===== src/rtl/rr_grant_arbiter4.sv =====
`default_nettype none
// ============================================================================
//  Module      : rr_grant_arbiter4
//  Description : Four-requester round-robin arbiter with a registered one-hot
//                grant, encoded index, valid flag and a hold limit that forces
//                rotation when an owner keeps the grant while others wait.
//  Revision    : 1.0 - initial release
// ============================================================================
module rr_grant_arbiter4 #(
  parameter int MAX_HOLD = 8
) (
  input  logic       clk,
  input  logic       rst_n,
  input  logic [3:0] req,
  output logic [3:0] grant,
  output logic [1:0] grant_idx,
  output logic       grant_valid,
  output logic       timeout
);

  localparam logic [7:0] c_max_hold = 8'(MAX_HOLD);

  typedef enum logic [0:0] {
    ST_IDLE  = 1'b0,
    ST_GRANT = 1'b1
  } state_t;

  state_t     r_state;
  logic [1:0] r_ptr;
  logic [1:0] r_owner;
  logic [7:0] r_hold_cnt;
  logic [3:0] r_grant;
  logic [1:0] r_grant_idx;
  logic       r_grant_valid;
  logic       r_timeout;

  state_t     w_state_nxt;
  logic [1:0] w_ptr_nxt;
  logic [1:0] w_owner_nxt;
  logic [7:0] w_hold_cnt_nxt;
  logic       w_active_nxt;
  logic       w_timeout_nxt;
  logic [2:0] w_pick;
  logic [3:0] w_owner_oh;
  logic [3:0] w_others;
  logic [1:0] w_after_owner;

  // Scan v starting at index s (mod 4); returns {found, index}.
  function automatic logic [2:0] rr_pick(input logic [3:0] v, input logic [1:0] s);
    logic [2:0] res;
    logic [1:0] idx;
    res = 3'b000;
    // Descending offset so the closest hit to s is the one left standing.
    for (int k = 3; k >= 0; k--) begin
      idx = s + 2'(k);
      if (v[idx]) res = {1'b1, idx};
    end
    return res;
  endfunction

  assign w_owner_oh    = 4'b0001 << r_owner;
  assign w_others      = req & ~w_owner_oh;
  assign w_after_owner = r_owner + 2'd1;

  // Next-state, next-owner and hold-count selection.
  always_comb begin
    w_state_nxt    = r_state;
    w_ptr_nxt      = r_ptr;
    w_owner_nxt    = r_owner;
    w_hold_cnt_nxt = r_hold_cnt;
    w_active_nxt   = 1'b0;
    w_timeout_nxt  = 1'b0;
    w_pick         = 3'b000;
    case (r_state)
      ST_IDLE: begin
        w_pick = rr_pick(req, r_ptr);
        if (w_pick[2]) begin
          w_state_nxt    = ST_GRANT;
          w_owner_nxt    = w_pick[1:0];
          w_hold_cnt_nxt = 8'd1;
          w_active_nxt   = 1'b1;
        end
      end
      ST_GRANT: begin
        if (!req[r_owner]) begin
          // Owner released; a waiting requester takes over without a bubble.
          w_pick    = rr_pick(req, w_after_owner);
          w_ptr_nxt = w_after_owner;
          if (w_pick[2]) begin
            w_owner_nxt    = w_pick[1:0];
            w_hold_cnt_nxt = 8'd1;
            w_active_nxt   = 1'b1;
          end else begin
            w_state_nxt    = ST_IDLE;
            w_hold_cnt_nxt = 8'd0;
          end
        end else if ((r_hold_cnt >= c_max_hold) && (w_others != 4'b0000)) begin
          // Hold limit reached with competitors present: preempt the owner.
          w_pick         = rr_pick(w_others, w_after_owner);
          w_ptr_nxt      = w_after_owner;
          w_owner_nxt    = w_pick[1:0];
          w_hold_cnt_nxt = 8'd1;
          w_active_nxt   = 1'b1;
          w_timeout_nxt  = 1'b1;
        end else begin
          w_active_nxt = 1'b1;
          if (r_hold_cnt < c_max_hold) w_hold_cnt_nxt = r_hold_cnt + 8'd1;
        end
      end
      default: begin
        w_state_nxt = ST_IDLE;
      end
    endcase
  end

  // State and registered outputs, cleared asynchronously.
  always_ff @(posedge clk or negedge rst_n) begin
    if (!rst_n) begin
      r_state       <= ST_IDLE;
      r_ptr         <= 2'd0;
      r_owner       <= 2'd0;
      r_hold_cnt    <= 8'd0;
      r_grant       <= 4'b0000;
      r_grant_idx   <= 2'd0;
      r_grant_valid <= 1'b0;
      r_timeout     <= 1'b0;
    end else begin
      r_state       <= w_state_nxt;
      r_ptr         <= w_ptr_nxt;
      r_owner       <= w_owner_nxt;
      r_hold_cnt    <= w_hold_cnt_nxt;
      r_grant       <= w_active_nxt ? (4'b0001 << w_owner_nxt) : 4'b0000;
      r_grant_idx   <= w_active_nxt ? w_owner_nxt : 2'd0;
      r_grant_valid <= w_active_nxt;
      r_timeout     <= w_timeout_nxt;
    end
  end

  assign grant       = r_grant;
  assign grant_idx   = r_grant_idx;
  assign grant_valid = r_grant_valid;
  assign timeout     = r_timeout;

endmodule
`default_nettype wire


===== config.mk =====
export PLATFORM = asap7
export DESIGN_NAME = rr_grant_arbiter4
export DESIGN_NICKNAME = d
export VERILOG_FILES = /design/src/rtl/rr_grant_arbiter4.sv
export SDC_FILE = /design/constraint.sdc
export NUM_CORES = 1
export LEC_CHECK = 0
export ABC_AREA = 0
export BUFFER_PORTS_ARGS = -buffer_cell BUFx2_ASAP7_75t_R
export CAP_MARGIN = 20
export CORE_MARGIN = 1
export CORE_UTILIZATION = 50
export CORNER = BC
export CTS_CLUSTER_SIZE = 10
export DETAILED_ROUTE_END_ITERATION = 6
export PLACE_DENSITY = 0.71
export SYNTH_ARGS = -nofsm -noshare
export SYNTH_HDL_FRONTEND = slang
export SYNTH_SLANG_ARGS = --single-unit

===== constraint.sdc =====
# times in ps, capacitances in fF
create_clock -name clk -period 300 [get_ports clk]
set_clock_uncertainty 5 [all_clocks]
set_input_delay 15 -clock clk [delete_from_list [all_inputs] [get_ports clk]]
set_output_delay 15 -clock clk [all_outputs]
set_load 1 [all_outputs]

Yosys cells after proc, flatten, opt, wreduce, memory -nomap -nowiden
Cells that the tools add are included.
Widths: inputs -> output; s select.
{"block": "totals", "input_bits": 6, "reg_bits": 20, "output_inout_bits": 8, "wordCells": 101}
{"block": "op_classes", "magnitude_cmp": 11, "n_mux": 63, "reduce_logical": 4, "add_sub_neg": 8, "shift": 2, "n_bitwise": 3, "n_eq_ne": 3}
{"operator": "$mux 3", "count": 11}
{"operator": "$mux 8", "count": 4}
{"operator": "$lt 2x3->1 const B", "count": 9}
{"operator": "$bmux 1 s2", "count": 13}
{"operator": "$mux 2", "count": 11}
{"operator": "$mux 1", "count": 20}
{"operator": "$pmux 8 s2", "count": 1}
{"operator": "$add 2x2->2 const B", "count": 4}
{"operator": "$add 8x1->8 const B", "count": 1}
{"operator": "$ge 8x4->1 const B", "count": 1}
{"operator": "$lt 8x4->1 const B", "count": 1}
{"operator": "$shl 1x2->4 const A", "count": 2}
{"operator": "$add 2x1->2 const B", "count": 3}
{"operator": "$and 4x4->4", "count": 1}
{"operator": "$mux 4", "count": 1}
{"operator": "$ne 2x1->1 const B", "count": 2}
{"operator": "$ne 4x2->1 const B", "count": 1}
{"operator": "$not 4->4", "count": 1}
{"operator": "$pmux 2 s2", "count": 1}
{"operator": "$reduce_and 2->1", "count": 2}
{"operator": "$reduce_bool 4->1", "count": 1}
{"operator": "$pmux 1 s2", "count": 1}
{"operator": "$logic_and 1x1->1", "count": 1}
{"operator": "$not 1->1", "count": 1}

Depth between registers and ports, before layout
{"block": "depth", "word_depth": 15, "mapped_depth": 10, "depth_no_buf": 8}

Least setup slack after synthesis
OpenSTA, ideal clock, no wires.
{"block": "synth_path", "path_kind": "register to register", "from": "register r_owner[1]", "to": "register r_grant[0] (netlist: grant[0])", "period_less_slack_ps": 233.8, "setup_time_ps": 14.8, "t_arrival_ps": 214.0, "path_stages_with_launch": 9, "required_time_ps": 280.2, "path_buffers": 1, "path_slack_ps": 66.2, "path_cell_list": "DFFASRHQNx1 > OR2x2 > OR4x1 > OA211x2 > BUFx6f > AO21x2 > NAND2x1 > OA211x2 > AND3x2"}
{"block": "synth_between", "elab_chain_len": 15, "word_cells_on_any_way": 47, "cone_classes": "add/sub (4); shift (2); mux (37); bitwise (2); reduce/logical (2)"}
{"element": "start: declaration", "line_no": "30", "text": "logic [1:0] r_owner;"}
{"element": "start signal: assignment", "line_no": "130", "text": "r_owner <= w_owner_nxt;"}
{"element": "$add 2x1->2", "line_no": "63", "text": "assign w_after_owner = r_owner + 2'd1;"}
{"element": "$add 2x2->2", "line_no": "55", "text": "idx = s + 2'(k);"}
{"element": "$bmux 1 s2", "line_no": "56", "text": "if (v[idx]) res = {1'b1, idx};"}
{"element": "$mux 1 (not written as such)", "line_no": "56"}
{"element": "$mux 3 (4 in a row)", "line_no": "56"}
{"element": "$mux 3", "line_no": "85", "text": "if (!req[r_owner]) begin"}
{"element": "$mux 3", "line_no": "74", "text": "case (r_state)"}
{"element": "$mux 2", "line_no": "89", "text": "if (w_pick[2]) begin"}
{"element": "$mux 2", "line_no": "85"}
{"element": "$pmux 2 s2", "line_no": "74"}
{"element": "$shl 1x2->4", "line_no": "132", "text": "r_grant <= w_active_nxt ? (4'b0001 << w_owner_nxt) : 4'b0000;"}
{"element": "$mux 4 (*)", "line_no": "132"}
{"element": "end signal: assignment", "line_no": "132"}
{"element": "end: declaration", "line_no": "32", "text": "logic [3:0] r_grant;"}
Mark *: on every way between the ends. The rest lies on a longest branch, timed or not. The select of a mux whose other input is x is not followed.
A chain may end at the register's enable or synchronous reset.

Worst setup path in the final report
Same ends and word-level chain as after synthesis.

==> flow_metrics.py <==
metrics = {
    "outcome": {
        "status": "complete, no violations",
    },
    "yosys": {
        "synthAdderAreaFrac": 0,
        "synth.avg_cell_area_um2": 0.135,
        "ys_ff_latch": 20,
        "netlist_instances": 142,
        "synthArstFlopShare": 1.00,
        "synth-xor-area-share": 0.00837,
        "synthesis.area_um2": 19.2,
        "ys_seq_area_frac": 0.396,
        "synth_compound_area_frac": 0.260,
        "yosysUniqueCellTypes": 35,
        "synth_comb_area_leader": "compound AO/OA/AOI/OAI gates",
        "yosys_warnings": 1,
        "synth-simple-area-share": 0.233,
        "synth-main-ff-cell": "DFFASRHQNx1",
    },
    "power_and_ir_drop": {
        "internal_power_mw": 0.350,
        "swShare": 0.411,
        "clock_power_share": 0.071,
        "ir_worst_vdd_uv": 5800,
        "p_leak_nw": 10.3,
        "power_density_mw_per_mm2": 27400,
        "p_comb_frac": 0.630,
        "switchingPower_mw": 0.244,
        "seqPwrFrac": 0.298,
    },
    "clock_tree": {
        "ctsResizeCount": 0,
        "cts_setup_buffers": 0,
        "clock_latency_ps": 33,
        "cts_hold_buf": 2,
        "clockRootBuffer": "BUFx2",
        "cts.sinks": 20,
        "htree_num_levels": 1,
        "cts_buffers": 3,
        "clockBufferDepth": 2,
        "cts_tree": "done",
        "clkTransAtPathRegs_ps": 23,
    },
    "sta": {
        "whs_ps": 4.66,
        "drv_slew": 0,
        "min_period_over_period": 0.834,
        "relSlewSlack": 0.794,
        "setup_tns_ps": 0,
        "setup_viol": 0,
        "max_freq_mhz": 4000,
        "min_period_ps": 250,
        "grt_setup_unrepaired": "no",
        "worst-slew-pin-transition_ps": 65.9,
        "hold_viol": 0,
    },
    "cells_and_area": {
        "final_net_count": 180,
        "area_growth_syn_to_layout_pct": 13.2,
        "design_area_um2": 21.7,
        "n_antenna_cell": 0,
        "drive_gt1_frac": 0.320,
        "regArea_um2": 7.58,
        "n_fill_cell": 209,
        "multi_input_area_um2": 9.59,
    },
    "floorplanning": {
        "die_w_um": 8.19,
        "design.core.area_um2": 36.6,
        "row_count": 22,
        "die_area_um2": 67.1,
        "initial_core_util": 0.524,
        "die_y_um": 8.19,
        "ioPinCount": 14,
    },
    "route": {
        "drt_iter0_markers": 52,
        "final_antenna_net_count": 0,
        "drt-pass1-iter-count": 2,
        "via_per_inst": 5.99,
        "dr_total_vias": 1293,
        "postRouteWirelength_um": 306,
        "wl_per_cell_um": 1.42,
        "drc_errors": 0,
    },
    "setup_path": {
        "crit_path_top_delay_cell": "DFFASRHQNx1",
        "crit_required_ps": 318,
        "crit_family": "compound AO/OA/AOI/OAI gates",
        "worstReg2RegStart": "r_owner[1]$_DFF_PN0_",
        "path_cells": "BUFx3 > OR2x2 > OA211x2 > AOI21x1 > AO21x2 > AND3x1 > OA211x2 > AND3x2",
        "critical_path_depth": 8,
        "timing.rr.end": "grant[0]$_DFF_PN0_",
        "crit_path_max_incr_delay_ps": 55,
        "path_buf_inv": 1,
        "crit_end": "grant[0]$_DFF_PN0_",
        "rrSetupSlack_ps": 50,
        "crit_arrival_ps": 268,
        "crit_path_start_kind": "register",
        "timing.critical_path.mode_cell": "OA211x2",
        "crit_path_end_kind": "register",
        "critical_path_class": "reg2reg",
        "path_max_fanout": 8,
        "crit_start": "r_owner[1]$_DFF_PN0_",
        "r2r_cells": 8,
    },
    "worst_hold_path": {
        "hold_class": "in2async",
    },
    "placed_design": {
        "gp_congestion": 0.533,
        "place_area_um2": 21.3,
        "io_buffers": 13,
        "dp_hpwl_um": 239,
    },
    "grt": {
        "grt_max_degree": 21,
        "grt-ovfl-total": 0,
        "track_usage": 0.0603,
        "grt_pass1_vias": 1266,
        "grt_first_pass_wirelength_um": 531,
    },
    "job": {
        "cap_viol_max_count": 0,
    },
}
## per-stage QoR
| stage | instances | util | setup slack, ps | power (mW) |
|---|---|---|---|---|
| after global routing | 216 | 0.593 | 42.6 | 0.620 |
| after CTS | 216 | 0.593 | 49.3 | 0.597 |
| after floorplan | 161 | - | 66.2 | 0.517 |
| final | 216 | 0.593 | 49.8 | 0.594 |
| after detailed placement | 211 | 0.583 | 51.3 | 0.555 |
| after global placement | 211 | 0.583 | 53.3 | 0.550 |
## cell usage after synthesis (2+ instances only)
cell type,count,area share
INVx1,17,0.039
BUFx4f,2,0.012
OA21x2,10,0.053
BUFx3,2,0.0091
OAI21x1,2,0.012
AND3x1,3,0.014
OR2x2,6,0.027
NOR2x1,11,0.050
OR4x1,3,0.016
AO21x1,13,0.059
AND2x2,3,0.014
OA211x2,4,0.024
DFFASRHQNx1,20,0.40
AOI21x1,9,0.055
AO221x1,3,0.023
NAND2x1,5,0.023
AND2x4,2,0.015
BUFx6f,4,0.030
OR3x1,7,0.032
## metal layers
metal / up-vias / track usage / wire length (µm)
M4: 6 / 0.0197 / 38
M3: 69 / 0.120 / 146
M6: 0 / 0 / 0
M1: 523 / - / -
M5: 0 / 0.0161 / 4
M2: 695 / 0.139 / 116
M7: - / 0 / 0
## tightest hold or removal path, stage by stage
cell	delay [ps]
BUFx2	10
BUFx2	11
BUFx2	33
## layout by cell type, fill, tap and decap left out, types with 2 or more instances in the layout
| master | synthesis | routed |
|---|---|---|
| AND3x1 | 3 | 3 |
| OR3x1 | 7 | 7 |
| DFFASRHQNx1 | 20 | 20 |
| OR2x2 | 6 | 6 |
| OA21x2 | 10 | 10 |
| BUFx3 | 2 | 2 |
| BUFx2 | 1 | 18 |
| AND2x2 | 3 | 3 |
| NAND2x1 | 5 | 5 |
| OR4x1 | 3 | 3 |
| OA211x2 | 4 | 4 |
| OAI21x1 | 2 | 2 |
| AO21x1 | 13 | 13 |
| AOI21x1 | 9 | 9 |
| AO221x1 | 3 | 3 |
| NOR2x1 | 11 | 11 |
| AND2x4 | 2 | 2 |
| TIEHIx1 | 1 | 20 |
| INVx1 | 17 | 17 |
## cells by family (layout without fill, tap and decap cells)
| family | Yosys count | in the layout |
|---|---|---|
| and+or+nand+nor | 47 | 47 |
| AOI/OAI and AO/OA | 45 | 45 |
| DFF | 20 | 20 |
| other | 1 | 20 |
| buffers and inverters | 28 | 39 |
| xor gates and xnor gates | 1 | 1 |
## how the worst min path moves through the flow
stage / cells after the start / end / start / slack (ps)
after floorplan: 0 / grant[0]$_DFF_PN0_ / rst_n / -7
after global placement: 1 / grant_idx[0]$_DFF_PN0_ / rst_n / 20
after detailed placement: 1 / grant_idx[0]$_DFF_PN0_ / rst_n / 20
after CTS: 3 / grant_idx[0]$_DFF_PN0_ / rst_n / 4
after global routing: 3 / grant[1]$_DFF_PN0_ / rst_n / 5
final: 3 / grant[3]$_DFF_PN0_ / rst_n / 5
## power by group through the flow
stage	clock network (mW)	registers, mW	logic, mW
global route	0.0456	0.179	0.395
detailed placement	0	0.180	0.375
global placement	0	0.179	0.372
finish	0.0424	0.177	0.374
floorplan	0	0.172	0.344
CTS	0.0442	0.177	0.376
## state kept, by name, indices dropped and copies added (netlist names)
register,flops
timeout,1
grant,4
grant_idx,2
grant_valid,1
r_owner,2
r_hold_cnt,8
r_ptr,2
## final cells by class
type	count	area share
clock buffers	3	0.0101
inverters	19	0.0403
multi-input cells	93	0.442
flip-flops and latches	20	0.349
well taps	44	0.0591
tie cells	20	0.0403
repair buffers	17	0.0585
Power figures use the tool's default switching activity.
